--- src/rtl/lsu_mem_master_if.sv ---
// Bundles the pipeline request/response and memory-port signals of the load/store initiator.
// master = the initiator; slave = pipeline plus data memory.
interface lsu_mem_master_if;
   logic        req_valid;
   logic        req_ready;
   logic        req_wr;
   logic [2:0]  req_funct3;
   logic [31:0] req_addr;
   logic [31:0] req_wdata;
   logic        resp_valid;
   logic [31:0] resp_rdata;
   logic        resp_err;
   logic        busy;
   logic [31:0] mem_addr;
   logic [31:0] mem_wdata;
   logic [1:0]  mem_length;
   logic        mem_sign;
   logic        mem_enable;
   logic        mem_wr;
   logic [31:0] mem_rdata;

   modport master (
      input  req_valid, req_wr, req_funct3, req_addr, req_wdata, mem_rdata,
      output req_ready, resp_valid, resp_rdata, resp_err, busy,
             mem_addr, mem_wdata, mem_length, mem_sign, mem_enable, mem_wr
   );

   modport slave (
      output req_valid, req_wr, req_funct3, req_addr, req_wdata, mem_rdata,
      input  req_ready, resp_valid, resp_rdata, resp_err, busy,
             mem_addr, mem_wdata, mem_length, mem_sign, mem_enable, mem_wr
   );
endinterface

--- src/rtl/lsu_mem_master.sv ---
// Load/store initiator: response WAIT_CYCLES+2 cycles after accept (1 cycle on error).
// One request in flight; req_ready is low whenever not IDLE, so busy stalls the MEM stage.
module lsu_mem_master #(
   parameter int unsigned WAIT_CYCLES = 0
) (
   input  logic            clk,
   input  logic            rst,
   lsu_mem_master_if.master bus
);
   typedef enum logic [1:0] {IDLE = 2'd0, ACCESS = 2'd1, DONE = 2'd2} state_t;

   localparam logic [3:0] CNT_INIT = 4'(WAIT_CYCLES);

   state_t      state_q, state_d;
   logic [3:0]  cnt_q, cnt_d;
   logic        wr_q, wr_d;
   logic [2:0]  funct3_q, funct3_d;
   logic [31:0] addr_q, addr_d;
   logic [31:0] wdata_q, wdata_d;
   logic [31:0] rdata_q, rdata_d;
   logic        err_q, err_d;

   logic accept;
   logic illegal;
   logic misaligned;
   logic in_access;
   logic final_cycle;

   assign accept      = bus.req_valid & bus.req_ready;
   assign illegal     = (bus.req_funct3 == 3'b011) || (bus.req_funct3[2:1] == 2'b11) ||
                        (bus.req_wr && bus.req_funct3[2]);
   assign misaligned  = ((bus.req_funct3[1:0] == 2'b01) && bus.req_addr[0]) ||
                        ((bus.req_funct3[1:0] == 2'b10) && (bus.req_addr[1:0] != 2'b00));
   assign in_access   = (state_q == ACCESS);
   assign final_cycle = in_access && (cnt_q == 4'd0);

   always_comb begin
      state_d  = state_q;
      cnt_d    = cnt_q;
      wr_d     = wr_q;
      funct3_d = funct3_q;
      addr_d   = addr_q;
      wdata_d  = wdata_q;
      rdata_d  = rdata_q;
      err_d    = err_q;
      case (state_q)
         IDLE: begin
            if (accept) begin
               wr_d     = bus.req_wr;
               funct3_d = bus.req_funct3;
               addr_d   = bus.req_addr;
               wdata_d  = bus.req_wdata;
               if (illegal || misaligned) begin
                  // Bad requests never touch the memory port.
                  state_d = DONE;
                  err_d   = 1'b1;
                  rdata_d = 32'h0;
               end else begin
                  state_d = ACCESS;
                  cnt_d   = CNT_INIT;
               end
            end
         end
         ACCESS: begin
            if (cnt_q == 4'd0) begin
               state_d = DONE;
               err_d   = 1'b0;
               rdata_d = wr_q ? 32'h0 : bus.mem_rdata;
            end else begin
               cnt_d = cnt_q - 4'd1;
            end
         end
         DONE:    state_d = IDLE;
         default: state_d = IDLE;
      endcase
   end

   always_ff @(posedge clk) begin
      if (rst) begin
         state_q  <= IDLE;
         cnt_q    <= 4'd0;
         wr_q     <= 1'b0;
         funct3_q <= 3'b000;
         addr_q   <= 32'h0;
         wdata_q  <= 32'h0;
         rdata_q  <= 32'h0;
         err_q    <= 1'b0;
      end else begin
         state_q  <= state_d;
         cnt_q    <= cnt_d;
         wr_q     <= wr_d;
         funct3_q <= funct3_d;
         addr_q   <= addr_d;
         wdata_q  <= wdata_d;
         rdata_q  <= rdata_d;
         err_q    <= err_d;
      end
   end

   assign bus.req_ready  = (state_q == IDLE) && !rst;
   assign bus.busy       = (state_q != IDLE);
   assign bus.resp_valid = (state_q == DONE);
   assign bus.resp_rdata = rdata_q;
   assign bus.resp_err   = err_q;

   // The memory writes on negedge, so the strobe is confined to the final cycle and dropped under reset.
   assign bus.mem_enable = in_access;
   assign bus.mem_addr   = in_access ? addr_q : 32'h0;
   assign bus.mem_wdata  = in_access ? wdata_q : 32'h0;
   assign bus.mem_length = in_access ? funct3_q[1:0] : 2'b00;
   assign bus.mem_sign   = in_access && !wr_q && !funct3_q[2];
   assign bus.mem_wr     = final_cycle && wr_q && !rst;
endmodule

--- src/flat_wrapper.sv ---
// flat-port wrapper written by rule: the top's interface ports become plain ports
module lsu_mem_master_flat 
#(
   parameter int unsigned WAIT_CYCLES = 0
)
  (clk, rst, bus_req_valid, bus_req_wr, bus_req_funct3, bus_req_addr, bus_req_wdata, bus_mem_rdata, bus_req_ready, bus_resp_valid, bus_resp_rdata, bus_resp_err, bus_busy, bus_mem_addr, bus_mem_wdata, bus_mem_length, bus_mem_sign, bus_mem_enable, bus_mem_wr);
  lsu_mem_master_if bus_i ();
  input  logic clk;
  input  logic rst;
  input wire logic [$bits(bus_i.req_valid)-1:0] bus_req_valid;
  input wire logic [$bits(bus_i.req_wr)-1:0] bus_req_wr;
  input wire logic [$bits(bus_i.req_funct3)-1:0] bus_req_funct3;
  input wire logic [$bits(bus_i.req_addr)-1:0] bus_req_addr;
  input wire logic [$bits(bus_i.req_wdata)-1:0] bus_req_wdata;
  input wire logic [$bits(bus_i.mem_rdata)-1:0] bus_mem_rdata;
  output wire logic [$bits(bus_i.req_ready)-1:0] bus_req_ready;
  output wire logic [$bits(bus_i.resp_valid)-1:0] bus_resp_valid;
  output wire logic [$bits(bus_i.resp_rdata)-1:0] bus_resp_rdata;
  output wire logic [$bits(bus_i.resp_err)-1:0] bus_resp_err;
  output wire logic [$bits(bus_i.busy)-1:0] bus_busy;
  output wire logic [$bits(bus_i.mem_addr)-1:0] bus_mem_addr;
  output wire logic [$bits(bus_i.mem_wdata)-1:0] bus_mem_wdata;
  output wire logic [$bits(bus_i.mem_length)-1:0] bus_mem_length;
  output wire logic [$bits(bus_i.mem_sign)-1:0] bus_mem_sign;
  output wire logic [$bits(bus_i.mem_enable)-1:0] bus_mem_enable;
  output wire logic [$bits(bus_i.mem_wr)-1:0] bus_mem_wr;
  assign bus_i.req_valid = bus_req_valid;
  assign bus_i.req_wr = bus_req_wr;
  assign bus_i.req_funct3 = bus_req_funct3;
  assign bus_i.req_addr = bus_req_addr;
  assign bus_i.req_wdata = bus_req_wdata;
  assign bus_i.mem_rdata = bus_mem_rdata;
  assign bus_req_ready = bus_i.req_ready;
  assign bus_resp_valid = bus_i.resp_valid;
  assign bus_resp_rdata = bus_i.resp_rdata;
  assign bus_resp_err = bus_i.resp_err;
  assign bus_busy = bus_i.busy;
  assign bus_mem_addr = bus_i.mem_addr;
  assign bus_mem_wdata = bus_i.mem_wdata;
  assign bus_mem_length = bus_i.mem_length;
  assign bus_mem_sign = bus_i.mem_sign;
  assign bus_mem_enable = bus_i.mem_enable;
  assign bus_mem_wr = bus_i.mem_wr;
  lsu_mem_master #(.WAIT_CYCLES(WAIT_CYCLES)) u_core (.clk(clk), .rst(rst), .bus(bus_i));
endmodule
--- config.mk ---
export PLATFORM = asap7
export DESIGN_NAME = lsu_mem_master_flat
export DESIGN_NICKNAME = d
export VERILOG_FILES = /design/src/rtl/lsu_mem_master_if.sv /design/src/rtl/lsu_mem_master.sv /design/src/flat_wrapper.sv
export SDC_FILE = /design/constraint.sdc
export NUM_CORES = 1
export LEC_CHECK = 0
export BUFFER_PORTS_ARGS = -buffer_cell BUFx2_ASAP7_75t_R
export CAP_MARGIN = 30
export CORE_MARGIN = 1
export CORE_UTILIZATION = 50
export CORNER = BC
export CTS_CLUSTER_DIAMETER = 50
export DETAILED_ROUTE_END_ITERATION = 8
export HOLD_SLACK_MARGIN = 15.0
export PLACE_DENSITY = 0.83
export SETUP_SLACK_MARGIN = 2.0
export SLEW_MARGIN = 20
export SYNTH_ARGS = -nofsm -noshare
export SYNTH_HDL_FRONTEND = slang
export SYNTH_SLANG_ARGS = --single-unit
--- constraint.sdc ---
# times in ps, capacitances in fF
create_clock -name clk -period 220 [get_ports clk]
set_input_delay 22 -clock clk [delete_from_list [all_inputs] [get_ports clk]]
set_output_delay 22 -clock clk [all_outputs]
set_load 0.5 [all_outputs]
--- asap7_excerpts/config.mk ---
# Excerpt of asap7/config.mk
# The design's config.mk overrides what is set with ?=.
export DONT_USE_CELLS          = *x1p*_ASAP7* *xp*_ASAP7*
export DONT_USE_CELLS          += SDF* ICG*
export IO_PLACER_H             ?= M4
export IO_PLACER_V             ?= M5
export MIN_ROUTING_LAYER       ?= M2
export MIN_CLK_ROUTING_LAYER   ?= M4
export MAX_ROUTING_LAYER       ?= M7
--- asap7_excerpts/tech.lef ---
# Excerpt of asap7/lef/asap7_tech_1x_201209.lef
LAYER M1
  TYPE ROUTING ;
  DIRECTION VERTICAL ;
  PITCH 0.036 ;
  WIDTH 0.018 ;
END M1
LAYER M2
  TYPE ROUTING ;
  DIRECTION HORIZONTAL ;
  WIDTH 0.018 ;
  PITCH 0.045 0.036 ;
END M2
LAYER M3
  TYPE ROUTING ;
  DIRECTION VERTICAL ;
  PITCH 0.036 ;
  WIDTH 0.018 ;
END M3
LAYER M4
  TYPE ROUTING ;
  DIRECTION HORIZONTAL ;
  PITCH 0.048 ;
  WIDTH 0.024 ;
END M4
LAYER M5
  TYPE ROUTING ;
  DIRECTION VERTICAL ;
  PITCH 0.048 ;
  WIDTH 0.024 ;
END M5
LAYER M6
  TYPE ROUTING ;
  DIRECTION HORIZONTAL ;
  PITCH 0.064 ;
  WIDTH 0.032 ;
END M6
LAYER M7
  TYPE ROUTING ;
  DIRECTION VERTICAL ;
  PITCH 0.064 ;
  WIDTH 0.032 ;
  TYPE ROUTING ;
  DIRECTION VERTICAL ;
END M7
# Excerpt of asap7/lef/asap7sc7p5t_28_R_1x_220121a.lef
SITE asap7sc7p5t
  CLASS CORE ;
  SIZE 0.054 BY 0.270 ;
END asap7sc7p5t
--- asap7_excerpts/setRC.tcl ---
# Excerpt of asap7/setRC.tcl
# kohm/um and fF/um, for estimates until the routed wires are extracted.
set_layer_rc -layer M2 -resistance 4.62311E-02 -capacitance 1.84542E-01
set_layer_rc -layer M3 -resistance 3.63251E-02 -capacitance 1.53955E-01
set_layer_rc -layer M4 -resistance 2.03083E-02 -capacitance 1.89434E-01
set_layer_rc -layer M5 -resistance 1.93005E-02 -capacitance 1.71593E-01
set_layer_rc -layer M6 -resistance 1.18619E-02 -capacitance 1.76146E-01
set_layer_rc -layer M7 -resistance 1.25311E-02 -capacitance 1.47030E-01
set_wire_rc -signal -resistance 3.23151E-02 -capacitance 1.73323E-01
set_wire_rc -clock -resistance 5.13971E-02 -capacitance 1.44549E-01
--- asap7_excerpts/cells.lib ---
/* Parts of the Liberty data used for synthesis and timing (excerpt, values as in the source). It
   holds, for a selection of cell families, the type with the most instances after synthesis (run
   1). It also covers part of the worst setup path after synthesis (run 1). Some of that path's arcs
   have their delay table, with only the index points near the path's slews and loads. Of an arc's
   conditions, only those that set its delay on the path are kept. Further tables are examples, with
   their first few index points only. All files have the units and conditions of the first.
   Everything else is left out. */
/* asap7/lib/NLDM/asap7sc7p5t_INVBUF_RVT_FF_nldm_220122.lib.gz */
library (asap7sc7p5t_INVBUF_RVT_FF_nldm_211120) {
  delay_model : table_lookup;
  capacitive_load_unit (1,ff);
  leakage_power_unit : "1pW";
  time_unit : "1ps";
  voltage_unit : "1V";
  input_threshold_pct_fall : 50;
  input_threshold_pct_rise : 50;
  nom_temperature : 0;
  nom_voltage : 0.77;
  output_threshold_pct_fall : 50;
  output_threshold_pct_rise : 50;
  slew_lower_threshold_pct_fall : 10;
  slew_lower_threshold_pct_rise : 10;
  slew_upper_threshold_pct_fall : 90;
  slew_upper_threshold_pct_rise : 90;
  operating_conditions (PVT_0P77V_0C) {
    process : 1;
    temperature : 0;
    voltage : 0.77;
  }
  lu_table_template (delay_template_7x7_x1) {
    variable_1 : input_net_transition;
    variable_2 : total_output_net_capacitance;
  }
  cell (BUFx12f_ASAP7_75t_R) {
    area : 0.26244;
    pin (Y) {
      direction : output;
      function : "A";
      timing () {
        related_pin : "A";
        timing_sense : positive_unate;
        timing_type : combinational;
        cell_fall (delay_template_7x7_x1) {
          index_1 ("5, 10, 20");
          index_2 ("11.52, 23.04, 46.08");
          values ( \
            "13.9989, 16.9135, 22.1278", \
            "15.603, 18.5397, 23.7199", \
            "18.6264, 21.5805, 26.7748" \
          );
        }
      }
    }
    pin (A) {
      direction : input;
      capacitance : 2.60175;
      rise_capacitance : 2.60175;
      fall_capacitance : 2.59691;
    }
  }
  cell (BUFx2_ASAP7_75t_R) {
    area : 0.0729;
    leakage_power () {
      value : 86.9786;
    }
    pin (Y) {
      direction : output;
      function : "A";
    }
    pin (A) {
      direction : input;
      capacitance : 0.577042;
      rise_capacitance : 0.577042;
      fall_capacitance : 0.576706;
    }
  }
  cell (BUFx6f_ASAP7_75t_R) {
    area : 0.1458;
    pin (Y) {
      direction : output;
      function : "A";
      timing () {
        related_pin : "A";
        timing_sense : positive_unate;
        timing_type : combinational;
        cell_fall (delay_template_7x7_x1) {
          index_1 ("10, 20");
          index_2 ("2.88, 5.76");
          values ( \
            "13.3651, 14.9841", \
            "16.4406, 18.0847" \
          );
        }
      }
    }
    pin (A) {
      direction : input;
      capacitance : 1.33316;
      rise_capacitance : 1.33316;
      fall_capacitance : 1.32962;
    }
  }
  cell (INVx1_ASAP7_75t_R) {
    area : 0.04374;
    leakage_power () {
      value : 32.6162;
    }
    pin (Y) {
      direction : output;
      function : "!A";
    }
    pin (A) {
      direction : input;
      capacitance : 0.683716;
      rise_capacitance : 0.683678;
      fall_capacitance : 0.683716;
    }
  }
  cell (INVx3_ASAP7_75t_R) {
    area : 0.0729;
    pin (Y) {
      direction : output;
      function : "!A";
      timing () {
        related_pin : "A";
        timing_sense : negative_unate;
        timing_type : combinational;
        cell_fall (delay_template_7x7_x1) {
          index_1 ("10, 20");
          index_2 ("1.44, 2.88");
          values ( \
            "4.88319, 6.47355", \
            "6.05869, 8.23703" \
          );
        }
      }
    }
    pin (A) {
      direction : input;
      capacitance : 1.95945;
      rise_capacitance : 1.95867;
      fall_capacitance : 1.95945;
    }
  }
}
/* asap7/lib/NLDM/asap7sc7p5t_OA_RVT_FF_nldm_211120.lib.gz */
library (asap7sc7p5t_OA_RVT_FF_nldm_211120) {
  lu_table_template (delay_template_7x7_x1) {
    variable_1 : input_net_transition;
    variable_2 : total_output_net_capacitance;
  }
  power_lut_template (power_template_7x7_x1) {
    variable_1 : input_transition_time;
    variable_2 : total_output_net_capacitance;
  }
  cell (OA21x2_ASAP7_75t_R) {
    area : 0.10206;
    leakage_power () {
      value : 118.393;
    }
    pin (Y) {
      direction : output;
      function : "(A1 * B) + (A2 * B)";
      internal_power () {
        related_pin : "B";
        when : "(!A1 * A2)";
        rise_power (power_template_7x7_x1) {
          index_1 ("5, 10");
          index_2 ("1.44, 2.88, 5.76");
          values ( \
            "0.2211, 0.231332, 0.242734", \
            "0.215092, 0.224645, 0.236653" \
          );
        }
      }
    }
    pin (A1) {
      direction : input;
      capacitance : 0.618357;
      rise_capacitance : 0.61012;
      fall_capacitance : 0.618357;
    }
    pin (A2) {
      direction : input;
      capacitance : 0.64849;
      rise_capacitance : 0.64849;
      fall_capacitance : 0.648421;
    }
    pin (B) {
      direction : input;
      capacitance : 0.636321;
      rise_capacitance : 0.636321;
      fall_capacitance : 0.629252;
    }
  }
  cell (OAI21x1_ASAP7_75t_R) {
    area : 0.11664;
    pin (Y) {
      direction : output;
      function : "(!A1 * !A2) + (!B)";
      timing () {
        related_pin : "B";
        timing_sense : negative_unate;
        timing_type : combinational;
        when : "(!A1 * A2)";
        cell_rise (delay_template_7x7_x1) {
          index_1 ("10, 20");
          index_2 ("0.72, 1.44");
          values ( \
            "5.77036, 7.0775", \
            "7.50921, 9.28714" \
          );
        }
      }
    }
    pin (A1) {
      direction : input;
      capacitance : 1.23921;
      rise_capacitance : 1.23921;
      fall_capacitance : 1.22492;
    }
    pin (A2) {
      direction : input;
      capacitance : 1.07892;
      rise_capacitance : 1.07761;
      fall_capacitance : 1.07892;
    }
    pin (B) {
      direction : input;
      capacitance : 1.37889;
      rise_capacitance : 1.37827;
      fall_capacitance : 1.37889;
    }
  }
}
/* asap7/lib/NLDM/asap7sc7p5t_SIMPLE_RVT_FF_nldm_211120.lib.gz */
library (asap7sc7p5t_SIMPLE_RVT_FF_nldm_250407) {
  lu_table_template (delay_template_7x7) {
    variable_1 : input_net_transition;
    variable_2 : total_output_net_capacitance;
  }
  cell (AND2x4_ASAP7_75t_R) {
    area : 0.1458;
    pin (Y) {
      direction : output;
      function : "(A * B)";
      timing () {
        related_pin : "B";
        timing_sense : positive_unate;
        timing_type : combinational;
        cell_rise (delay_template_7x7) {
          index_1 ("10, 20, 40");
          index_2 ("2.88, 5.76");
          values ( \
            "15.5063, 17.9984", \
            "18.0845, 20.5913", \
            "21.4356, 23.9774" \
          );
        }
      }
    }
    pin (A) {
      direction : input;
      capacitance : 1.12829;
      rise_capacitance : 1.12829;
      fall_capacitance : 1.10568;
    }
    pin (B) {
      direction : input;
      capacitance : 1.0873;
      rise_capacitance : 1.08537;
      fall_capacitance : 1.0873;
    }
  }
  cell (NOR2x1_ASAP7_75t_R) {
    area : 0.08748;
    cell_leakage_power : 45.8729;
    leakage_power () {
      value : 45.8729;
    }
    pin (Y) {
      direction : output;
      function : "(!A * !B)";
    }
    pin (A) {
      direction : input;
      capacitance : 1.08944;
      rise_capacitance : 1.05275;
      fall_capacitance : 1.08944;
    }
    pin (B) {
      direction : input;
      capacitance : 1.10419;
      rise_capacitance : 1.10419;
      fall_capacitance : 1.10223;
    }
  }
  cell (OR3x1_ASAP7_75t_R) {
    area : 0.08748;
    pin (Y) {
      direction : output;
      function : "(A) + (B) + (C)";
      timing () {
        related_pin : "C";
        timing_sense : positive_unate;
        timing_type : combinational;
        cell_fall (delay_template_7x7) {
          index_1 ("5, 10");
          index_2 ("0.72, 1.44");
          values ( \
            "19.7481, 22.3152", \
            "20.6325, 23.1986" \
          );
        }
      }
    }
    pin (A) {
      direction : input;
      capacitance : 0.653695;
      rise_capacitance : 0.653695;
      fall_capacitance : 0.652467;
    }
    pin (B) {
      direction : input;
      capacitance : 0.613187;
      rise_capacitance : 0.60146;
      fall_capacitance : 0.613187;
    }
    pin (C) {
      direction : input;
      capacitance : 0.646268;
      rise_capacitance : 0.633163;
      fall_capacitance : 0.646268;
    }
  }
}
/* asap7/lib/NLDM/asap7sc7p5t_SEQ_RVT_FF_nldm_220123.lib */
library (asap7sc7p5t_SEQ_RVT_FF_nldm_220123) {
  lu_table_template (delay_template_7x7) {
    variable_1 : input_net_transition;
    variable_2 : total_output_net_capacitance;
  }
  power_lut_template (passive_power_template_7x1) {
    variable_1 : input_transition_time;
  }
  cell (DFFHQNx1_ASAP7_75t_R) {
    area : 0.2916;
    leakage_power () {
      value : 150.698;
    }
    pin (QN) {
      direction : output;
      function : "IQN";
      timing () {
        related_pin : "CLK";
        timing_sense : non_unate;
        timing_type : rising_edge;
        cell_rise (delay_template_7x7) {
          index_1 ("5, 10");
          index_2 ("2.88, 5.76");
          values ( \
            "42.5329, 51.6495", \
            "44.0722, 53.2093" \
          );
        }
      }
    }
    pin (CLK) {
      direction : input;
      capacitance : 0.52201;
      rise_capacitance : 0.517449;
      fall_capacitance : 0.52201;
      internal_power () {
        when : "(!D * !QN)";
        fall_power (passive_power_template_7x1) {
          index_1 ("5, 10, 20");
          values ( \
            "0.729938, 0.724046, 0.718802" \
          );
        }
      }
    }
    pin (D) {
      direction : input;
      capacitance : 0.62135;
      rise_capacitance : 0.62135;
      fall_capacitance : 0.619256;
    }
    ff (IQN,IQNN) {
      clocked_on : "CLK";
      next_state : "!D";
    }
  }
}
# Word level (Yosys, flattened, before mapping)
# Index checks and enable logic that the tools add are counted.
# word_totals
regBits	107
in_bits	103
out_inout_bits	105
word_cells	66
# op_classes
addsub	1
n_eq_ne	11
mux	20
bitwise_logic	1
n_reduce_logical	25
# ops
cell	n
$mux 32	6
$pmux 32 s2	1
$mux 4	3
$logic_and 1x1->1	9
$mux 2	4
$pmux 4 s2	1
$reduce_and 4->1	2
$eq 2x2->1 const B	3
$ne 2x2->1 const B	3
$reduce_bool 2->1	3
$eq 2x1->1 const B	2
$logic_not 4->1	1
$logic_or 1x1->1	4
$ne 2x1->1 const B	2
$pmux 2 s2	1
$reduce_and 2->1	2
$sub 4x1->4 const B	1
$eq 3x2->1 const B	1
$logic_not 1->1	3
$mux 1	3
$logic_not 2->1	1
$pmux 1 s2	1
$and 1x1->1	1

# Longest topological paths before layout
# Gate-level depths: netlist (run 1).
# depth
depth_word	7
depth_mapped	8
mapped_depth_nobuf	5

# Least setup slack after synthesis (run 1)
# No wires, ideal clock.
# synth_timing
path_kind	reg-to-reg
start	reg u_core.state_q[0]
end	reg u_core.addr_q[19]
setup_time_ps	15.1
arrival_ps	163.3
required_ps	204.9
path_slack_ps	41.7
stages_incl_launch_ff	9
n_path_buf	3
synth_period_minus_slack_ps	178.3
path_cell_list	DFFHQNx1 -> AND2x4 -> INVx3 -> OR3x1 -> BUFx6f -> BUFx12f -> BUFx12f -> OAI21x1 -> OA21x2
# synth_between
elab_chain_cells	4
# synth_lines
element	line_no	source
start: declaration	lsu_mem_master.sv:14	state_t state_q, state_d;
start signal: assignment	lsu_mem_master.sv:89	state_q <= state_d;
$logic_not 2->1 (*)	lsu_mem_master.sv:46, lsu_mem_master.sv:100	
$logic_and 1x1->1	lsu_mem_master.sv:100	assign bus.req_ready = (state_q == IDLE) && !rst;
$and 1x1->1	lsu_mem_master.sv:29	assign accept = bus.req_valid & bus.req_ready;
$reduce_and 2->1 (no source line) (*)	-	
end signal: assignment	lsu_mem_master.sv:93	addr_q <= addr_d;
end: declaration	lsu_mem_master.sv:18	logic [31:0] addr_q, addr_d;
# Every way passes the cells marked *; elsewhere a longest branch is shown, timed or not.
# A chain may end at the register's enable or synchronous reset.

# Worst setup path after layout (run 1)
# layout_timing
start	reg u_core.state_q[0]
end	out bus_mem_addr[17]
# layout_between
elab_chain_cells	2
# layout_lines
element	line_no	source
$eq 2x1->1	lsu_mem_master.sv:34	assign in_access = (state_q == ACCESS);
$mux 32	lsu_mem_master.sv:108	assign bus.mem_addr = in_access ? addr_q : 32'h0;
end: declaration	flat_wrapper.sv:21	output wire logic [$bits(bus_i.mem_addr)-1:0] bus_mem_addr;
# Every way passes these cells.

# Cells and area after synthesis (run 1), for the excerpt's cell types
# synth_cell_usage
cell_type	n	total_area_um2
OA21x2	119	12.145
DFFHQNx1	107	31.201
OAI21x1	82	9.564
NOR2x1	70	6.124
INVx1	60	2.624
BUFx2	28	2.041
BUFx6f	10	1.458
BUFx12f	9	2.362
OR3x1	2	0.175
AND2x4	1	0.146
INVx3	1	0.073
other types (20)	100	11.781
total	589	79.694

# Worst setup path after synthesis (run 1), arc by arc
# No wires, ideal clock.
# synth_launch
path_kind	reg-to-reg
launch_clk_at_ps	0.0
# synth_path_arcs
cell_type	pins	edges	in_slew_ps	output_load_fF	cell_delay_ps	out_arrival_ps
DFFHQNx1	CLK -> QN	rise -> rise	0.0	4.06	44.7	44.7
AND2x4	B -> Y	rise -> rise	32.5	3.71	20.9	65.6
INVx3	A -> Y	rise -> fall	10.1	1.15	4.6	70.2
OR3x1	C -> Y	fall -> fall	5.0	1.33	21.9	92.1
BUFx6f	A -> Y	fall -> fall	11.6	5.61	15.4	107.5
BUFx12f	A -> Y	fall -> fall	8.2	18.08	16.7	124.2
BUFx12f	A -> Y	fall -> fall	12.6	13.79	17.0	141.2
OAI21x1	B -> Y	fall -> rise	10.6	0.64	5.7	146.9
OA21x2	B -> Y	rise -> rise	13.6	0.62	16.3	163.3
# synth_capture
arrival_ps	163.3
required_ps	204.9
path_slack_ps	41.7

==> reports/metrics.yaml, run 1 <==
die_area_um2: 213.9
io_pins: 208
drtAntennaViolNets: 0
syn_to_final_growth_pct: 48.87
p_leak_uw: 0.07501
final_cell_mix: "BUFx2 (471), OA21x2 (119), DFFHQNx1 (107)"
synth_seq_cells: 107
synth_area_um2: 79.69
rr_worst_depth: 8
drv_slew: 0
row_count: 46
p_per_area_nw_per_um2: 15220
track_usage_pct: 11.74
cts_sinks: 107
wl_m4_um: 237
core_area_um2: 156.3
finalClockSkew_ps: 3.303
cts_root_buf: "BUFx4"
rsz0062_at_grt: "yes"
p_int_uw: 1311
postLayoutCellArea_um2: 118.6
routed_via_density: 6.572
die_y_um: 14.62
whs_path_depth: 6
fmax_ghz: 4.565
grt_pass1_vias: 6841
grt_overflow_total: 0
grt_max_degree: 50
p_sw_share_pct: 27.37
place_area_um2: 93.37
seqPwrFrac_pct: 47.4
ir_worst_vdd_mv: 6.019
synth_fp_nets: 692
clkPwrFrac_pct: 27.4
route.m3.wl_mm: 1.216
holdWs_ps: 19.28
ys.flop_type: "DFFHQNx1"
worstPathRequired_ps: 198
worstMarginPinSlew_ps: 145.6
cts_inserted_buffers: 9
critPathKind: "flip-flop to primary output"
p_comb_share_pct: 25.1
place_congestion: 0.5773
drtIter0Drc: 220
layout-drive-gt1-share_pct: 63.30
wire_per_inst_um: 2.009
avgSynthCellArea_um2: 0.1353
worst_ep_arrival_time_ps: 197
floorplan.initialDensity_pct: 51.00
nets: 1167
cts.clk_slew.worst_paths_ps: 24
timing.final.crit_period_ps: 219.0
hold_path_class: "input port to flip-flop"
cts_max_path_buffers: 2
vias: 7624
die_w_um: 14.62
cts_max_level: 3
status: "finished clean"
yosysWarnings: 1
cp_max_fo: 8
switchingPower_uw: 494.2
endpoint_kind: "primary output"
drtPass1Iterations: 4
maxCapViolations: 0
netlist_instances: 589
clock_latency_ps: 50
routed_wl_mm: 2.331
period_share_pct: 99.57
slew_headroom_pct: 54.49
startpoint_type: "flip-flop"
diodes: 0
grt_pass1_wl_mm: 3.257
port_buffers: 207
dp_hpwl_mm: 1.284
wirelength_m2_um: 756
synthArstFlopShare_pct: 0
setup_viol: 0
synth.distinct_cells: 31
nFillCells: 632
final_common_cell: "BUFx2"
seq_area_frac_synth_pct: 39.15
hold_viol_final: 0
drc: 0
cts_tree: "done"
[sequential cells by signal, summed over array words and instances, names as in the netlist]
register / count
u_core.addr_q: 32
u_core.funct3_q: 3
u_core.cnt_q: 4
u_core.wdata_q: 32
u_core.wr_q: 1
u_core.state_q: 2
u_core.bus.resp_err: 1
u_core.bus.resp_rdata: 32
[synth_stat cells (2+ instances only)]
cell type,instances,share of area (%)
OAI21x1,82,12
AND2x2,5,0.55
BUFx3,4,0.44
OA21x2,119,15
OR3x1,2,0.22
AO221x1,3,0.55
BUFx12f,9,3.0
BUFx4f,4,0.59
AND3x1,7,0.77
DFFHQNx1,107,39
BUFx6f,10,1.8
AOI21x1,14,2.0
INVx1,60,3.3
OA211x2,3,0.44
AOI211x1,18,4.0
BUFx2,28,2.6
NAND2x1,17,1.9
NOR2x1,70,7.7
AND5x1,15,2.2
[area by class of cell]
cell class / instances / area [µm²] / area share [%]
repair buffers: 519 / 40.33 / 33.99
multi-input cells: 365 / 39.45 / 33.26
flip-flops and latches: 107 / 31.20 / 26.30
inverters: 62 / 2.814 / 2.372
well taps: 92 / 2.683 / 2.261
clock buffers: 14 / 2.056 / 1.733
clock inverters: 1 / 0.1021 / 0.08603
[final timing paths]
check	startpoint	end	slack (ps)
setup reg to reg	u_core.state_q[1]	u_core.addr_q[26]	3
setup / recovery	u_core.state_q[0]	bus_mem_addr[17]	1
hold reg to reg	u_core.cnt_q[3]	u_core.cnt_q[3]	46
hold / removal	bus_mem_rdata[1]	u_core.bus.resp_rdata[1]	19
[kinds of logic after synthesis]
family | count (synthesis) | share of synthesized area (%)
flops | 107 | 39.15
simple gates | 123 | 14.32
buf+inv | 117 | 11.84
compound gates | 242 | 34.69
[through the flow]
step	setup slack (ps)	std cells	setup TNS (ps)	util, %	total power (µW)
after floorplan	41.67	589	0	-	1125
after global placement	26.80	856	0	59.75	1170
after detailed placement	24.50	856	0	59.75	1176
after CTS	2.303	1056	0	70.27	1741
after global routing	-6.293	1160	-69.49	75.92	1842
final	0.9530	1160	0	75.92	1805
[per-layer routing]
metal  vias up  global-route usage (%)
M7           -                       0
M6           0                       0
M5           2                   3.258
M4         141                   4.336
M3         587                   25.56
M2        3955                   23.71
M1        2939                       -
[worst max-delay path: stages (launching register included)]
cell and delay [ps]:
DFFHQNx1 42, BUFx3 17, INVx3 7, NAND2x2 12, BUFx6f 19, BUFx6f 19
NOR2x1 11, BUFx2 16
[timing repair]
item | in CTS | in global routing
endpoints found under the hold margin | 102 | 43
setup buffers | 5 | 8
gates cloned | 3 | 1
gates resized for setup | 19 | 27
hold buffers | 177 | 95
setup endpoints to repair | 64 | 79
pin swaps | 1 | 1
[power groups by stage]
| stage | clock, µW | sequential, µW | combinational (µW) |
|---|---|---|---|
| floorplan | 0 | 876 | 249 |
| global placement | 0 | 879 | 290 |
| detailed placement | 0 | 881 | 295 |
| CTS | 495 | 852 | 394 |
| global route | 515 | 860 | 468 |
| finish | 496 | 857 | 453 |
No activity file was read; power rests on OpenSTA's default activity.
==> run 2, diff against run 1 <==
--- a/config.mk
+++ b/config.mk
@@ -14,7 +14,6 @@
 export DETAILED_ROUTE_END_ITERATION = 8
 export HOLD_SLACK_MARGIN = 15.0
 export PLACE_DENSITY = 0.83
-export SETUP_SLACK_MARGIN = 2.0
 export SLEW_MARGIN = 20
 export SYNTH_ARGS = -nofsm -noshare
 export SYNTH_HDL_FRONTEND = slang
==> constraint.sdc (replaced) <==
# times in ps, capacitances in fF
create_clock -name clk -period 214 [get_ports clk]
set_input_delay 21.4 -clock clk [delete_from_list [all_inputs] [get_ports clk]]
set_output_delay 21.4 -clock clk [all_outputs]
set_load 0.5 [all_outputs]
==> run 2 against run 1 <==
Against the previous run:
- the run now ends with negative setup slack unresolved
- die area did not move
- sequential share of layout area shrank 0.66 points
- register-to-register slack about the same
- sequential cell count did not move
- hold slack better by 0.98 ps
- global-route usage is 0.38 points higher
- wire length up 1.4%
- clock skew decreased by 0.15 ps
- power up 0.32%
- core utilization grew 1.9 points
- clock power decreased by 8.5%
- count of clock-buffer cells in the layout unchanged
- largest power group unchanged
==> reports/metrics.yaml, run 2 (synthesis results as in run 1) <==
instances_no_fill: 1170
p_int_uw: 1296
final_cell_mix: "BUFx2 (431), OA21x2 (119), DFFHQNx1 (107)"
drtPass1Iterations: 4
cp_max_fo: 6
die_area_um2: 213.9
endpoint_kind: "primary output"
io_pins: 208
cts_sinks: 107
p_sw_share_pct: 28.45
crit_buf_inv: 5
grt_pass1_vias: 7146
holdWs_ps: 20.26
pre_cts_ws_ps: 18.31
rr_worst_depth: 8
startpoint_type: "flip-flop"
p_comb_share_pct: 25.8
timing.final.crit_period_ps: 217.1
worstReg2RegEnd: "u_core.wdata_q[26]"
worstPathRequired_ps: 193
cts_root_buf: "BUFx4"
syn_to_final_growth_pct: 52.69
min_from: "bus_mem_rdata[29]"
drv_slew: 0
tns_ps: -46.44
grt_pass1_wl_mm: 3.366
hold_path_class: "input port to flip-flop"
worst_ep_arrival_time_ps: 196
cts_max_level: 3
drtIter0Drc: 136
fin_ws_ps: -3.124
floorplan.initialDensity_pct: 51.00
track_usage_pct: 12.12
port_buffers: 207
worst_path_most_repeated_cell: "BUFx3"
crit_path_max_incr_delay_ps: 42
fmax_ghz: 4.606
final_util_pct: 77.87
setup_viol: 33
critical_path.slowest_cell: "DFFHQNx1"
place_congestion: 0.5795
die_w_um: 14.62
cts_max_path_buffers: 2
diodes: 0
clkPwrFrac_pct: 25.1
routed_wl_mm: 2.364
cts_inserted_buffers: 9
layout-drive-gt1-share_pct: 66.05
violations: "negative setup slack"
worstMarginPinSlew_ps: 135.5
critPathKind: "flip-flop to primary output"
cts.clk_slew.worst_paths_ps: 24
rsz0062_at_grt: "yes"
placed_cells: 856
drc: 0
drtAntennaViolNets: 0
cp_top_family: "buffers and inverters"
wire_per_inst_um: 2.021
r2r_slack_ps: 3
ir_worst_vdd_mv: 5.093
slew_headroom_pct: 57.64
maxCapViolations: 0
hold_viol_final: 0
p_per_area_nw_per_um2: 14880
dp_hpwl_mm: 1.278
p_leak_uw: 0.07877
whs_path_depth: 6
nFillCells: 598
core_area_um2: 156.3
period_share_pct: 101.5
cp_cell_sequence: "BUFx3, INVx3, NAND2x2, BUFx6f, BUFx12f, NOR2x1, BUFx3"
vias: 7738
nets: 1176
grt_overflow_total: 0
row_count: 46
die_y_um: 14.62
switchingPower_uw: 515.4
reg2reg_from: "u_core.state_q[1]"
cts_tree: "done"
seqPwrFrac_pct: 49.1
holdPathEnd: "u_core.bus.resp_rdata[29]"
clock_latency_ps: 49
final_common_cell: "BUFx2"
status: "finished, violations left"
grt_max_degree: 50
finalClockSkew_ps: 3.154
routed_via_density: 6.614
-- run 2: changes by cell type in the layout (fill, tap and decap cells not counted), sizes merged --
cell	delta
BUF	+9
INV	+1
-- run 2: timing repair --
item | 4_1_cts | 5_1_grt
hold endpoints to repair | 102 | 52
hold buffers | 180 | 93
gates cloned | 7 | 0
pin swaps | 1 | 3
gates resized for setup | 77 | 44
setup endpoints to repair | 68 | 110
setup buffers | 12 | 7
-- run 2: power by group through the flow --
| stage | Sequential [µW] | Combinational [µW] | Clock, µW |
|---|---|---|---|
| 2_1_floorplan | 901 | 256 | 0 |
| 6_report | 889 | 468 | 454 |
| 5_1_grt | 892 | 484 | 475 |
| 3_5_place_dp | 905 | 303 | 0 |
| 4_1_cts | 879 | 409 | 456 |
| 3_3_place_gp | 903 | 298 | 0 |
-- run 2: cell type report --
| cell class | instances | area, µm² | area share (%) |
|---|---|---|---|
| multi-input combinational | 365 | 40.97 | 33.67 |
| clock buffer | 14 | 1.691 | 1.390 |
| inverter | 62 | 2.829 | 2.324 |
| tap | 92 | 2.683 | 2.205 |
| timing repair buffer | 528 | 42.14 | 34.63 |
| clock inverter | 2 | 0.1750 | 0.1438 |
| sequential | 107 | 31.20 | 25.64 |
-- run 2: layer usage --
| layer | up-vias | track usage, % | routed length (µm) |
|---|---|---|---|
| M7 | - | 0 | 0 |
| M6 | 0 | 0 | 0 |
| M5 | 0 | 4.170 | 118 |
| M4 | 134 | 3.666 | 245 |
| M3 | 603 | 26.89 | 1243 |
| M2 | 4043 | 23.93 | 756 |
| M1 | 2958 | - | - |
-- run 2: how the worst max path moves through the flow --
stage	startpoint	end	cells after the start
after floorplan	u_core.state_q[0]	u_core.addr_q[19]	8
after global placement	u_core.state_q[1]	u_core.bus.resp_rdata[3]	6
after detailed placement	u_core.state_q[1]	u_core.bus.resp_rdata[4]	6
after CTS	u_core.state_q[0]	bus_mem_addr[3]	7
after global routing	u_core.state_q[0]	bus_mem_length[1]	7
final	u_core.state_q[0]	bus_mem_length[1]	7
-- run 2: tightest hold or removal path, stage by stage --
cell and delay, ps:
BUFx2 10, BUFx2 12, BUFx2 13, NAND2x1 6
OA21x2 15, AOI21x1 6
-- run 2: through the flow --
step | area, µm² | power [µW]
final | 121.7 | 1811
after global routing | 121.7 | 1850
after CTS | 112.5 | 1744
after detailed placement | 93.43 | 1208
after global placement | 93.43 | 1201
after floorplan | 79.69 | 1157
==> run 3, diff against run 2 <==
--- a/config.mk
+++ b/config.mk
@@ -14,6 +14,7 @@
 export DETAILED_ROUTE_END_ITERATION = 8
 export HOLD_SLACK_MARGIN = 15.0
 export PLACE_DENSITY = 0.83
+export SKIP_LAST_GASP = 1
 export SLEW_MARGIN = 20
 export SYNTH_ARGS = -nofsm -noshare
 export SYNTH_HDL_FRONTEND = slang
==> run 3 against run 2 <==
Against the previous run:
- the run still ends with negative setup slack unresolved
- combinational power hardly changed
- cell count did not move
- sequential share of layout area hardly changed
- fmax fell by 0.22%
- hold slack worse by 0.48 ps
- first-iteration DRC count increased by 30%
- critical endpoint is now bus_mem_addr[27]
==> reports/metrics.yaml, run 3 (synthesis results as in run 1) <==
timing.final.crit_period_ps: 217.6
place_area_um2: 93.43
endpoint_kind: "primary output"
rr_worst_depth: 8
crit_buf_inv: 5
violations: "negative setup slack"
vias: 7718
track_usage_pct: 12.12
p_leak_uw: 0.07870
drtIter0Drc: 177
period_share_pct: 101.7
r2r_slack_ps: 2
final_cell_mix: "BUFx2 (432), OA21x2 (119), DFFHQNx1 (107)"
grt_pass1_wl_mm: 3.366
drtAntennaViolNets: 0
die_area_um2: 213.9
worstPathRequired_ps: 193
p_per_area_nw_per_um2: 14880
cts.clk_slew.worst_paths_ps: 24
critical_path.slowest_cell: "DFFHQNx1"
cp_cell_sequence: "BUFx3, INVx3, NAND2x2, BUFx6f, BUFx12f, NOR2x1, BUFx3"
dp_hpwl_mm: 1.278
cts_inserted_buffers: 9
maxCapViolations: 0
drv_slew: 0
finalClockSkew_ps: 2.996
cp.depth: 7
floorplan.initialDensity_pct: 51.00
final_util_pct: 77.84
cts_root_buf: "BUFx4"
layout-drive-gt1-share_pct: 66.05
cp_top_family: "buffers and inverters"
place_congestion: 0.5795
crit_path_max_incr_delay_ps: 42
cp_max_fo: 6
fin_ws_ps: -3.609
final_common_cell: "BUFx2"
startpoint_type: "flip-flop"
worstReg2RegEnd: "u_core.wdata_q[29]"
nFillCells: 594
diodes: 0
ir_worst_vdd_mv: 5.094
worstMarginPinSlew_ps: 118.3
grt_max_degree: 50
postLayoutCellArea_um2: 121.6
status: "finished, violations left"
cts_max_level: 3
regArea_um2: 31.20
grt_overflow_total: 0
reg2reg_from: "u_core.state_q[1]"
slew_headroom_pct: 63.02
cts_max_path_buffers: 2
syn_to_final_growth_pct: 52.64
worst_ep_arrival_time_ps: 196
rsz0062_at_grt: "yes"
cp-endpoint: "bus_mem_addr[27]"
critPathKind: "flip-flop to primary output"
setup_viol: 33
io_pins: 208
port_buffers: 207
row_count: 46
wire_per_inst_um: 2.006
hold_path_class: "input port to flip-flop"
worst_path_most_repeated_cell: "BUFx3"
grt_pass1_vias: 7146
hold_viol_final: 0
drc: 0
nets: 1176
die_w_um: 14.62
routed_wl_mm: 2.347
fmax_ghz: 4.595
clock_latency_ps: 49
core_area_um2: 156.3
routed_via_density: 6.597
die_y_um: 14.62
cts_sinks: 107
cts_tree: "done"
drtPass1Iterations: 4
startpoint: "u_core.state_q[0]"
multi_input_area_um2: 40.97
run 3: cell count changes in the layout (fill, tap and decap cells not counted):
cell / before / now
INVx4: 1 / 0
INVx2: 1 / 2
BUFx3: 77 / 76
BUFx2: 431 / 432
run 3: how the worst min path moves through the flow:
stage,slack [ps],cells after the start,start,to
after floorplan,27,1,bus_req_addr[0],u_core.addr_q[0]
after CTS,-13,2,bus_req_funct3[2],u_core.funct3_q[2]
after detailed placement,39,2,bus_req_wdata[22],u_core.wdata_q[22]
final,20,6,bus_mem_rdata[29],u_core.bus.resp_rdata[29]
after global placement,38,2,bus_req_addr[26],u_core.addr_q[26]
after global routing,18,5,bus_req_addr[3],u_core.addr_q[3]
run 3: layout make-up:
type	instances	area share [%]
clock buffer	14	1.390
clock inverter	2	0.1438
inverter	62	2.301
multi-input combinational	365	33.68
sequential	107	25.65
tap	92	2.205
timing repair buffer	528	34.63
run 3: worst min-delay path, cell delays in order:
cell     delay (ps)
BUFx2            10
BUFx2            12
BUFx2            13
NAND2x1           6
OA21x2           15
AOI21x1           6
run 3: through the flow:
stage	setup WS [ps]	setup TNS, ps	hold WS, ps	power [µW]	instances
floorplan	35.67	0	26.97	1157	589
global placement	20.98	0	38.45	1201	856
detailed placement	18.31	0	38.57	1208	856
CTS	-4.249	-112.3	-13.23	1744	1071
global route	-10.26	-398.1	17.99	1850	1170
finish	-3.609	-72.80	19.78	1810	1170
run 3: power by group:
part           internal, µW  switching (µW)
logic                   273             195
registers               824            64.6
clock network           199             254
total                  1300             514
run 3: routing by layer:
metal  track usage (%)  wire [µm]  up-vias
M4               3.666        243      121
M7                   0          0        -
M5               4.170        103        0
M6                   0          0        0
M1                   -          -     2958
M3               26.89       1242      584
M2               23.93        756     4055
run 3: what timing repair did:
action	in CTS	in global routing
cloned	7	0
setup buffers	12	7
setup endpoints to repair	68	110
hold endpoints to repair	102	52
pin swaps	1	2
resized for setup	77	41
hold buffers	180	93
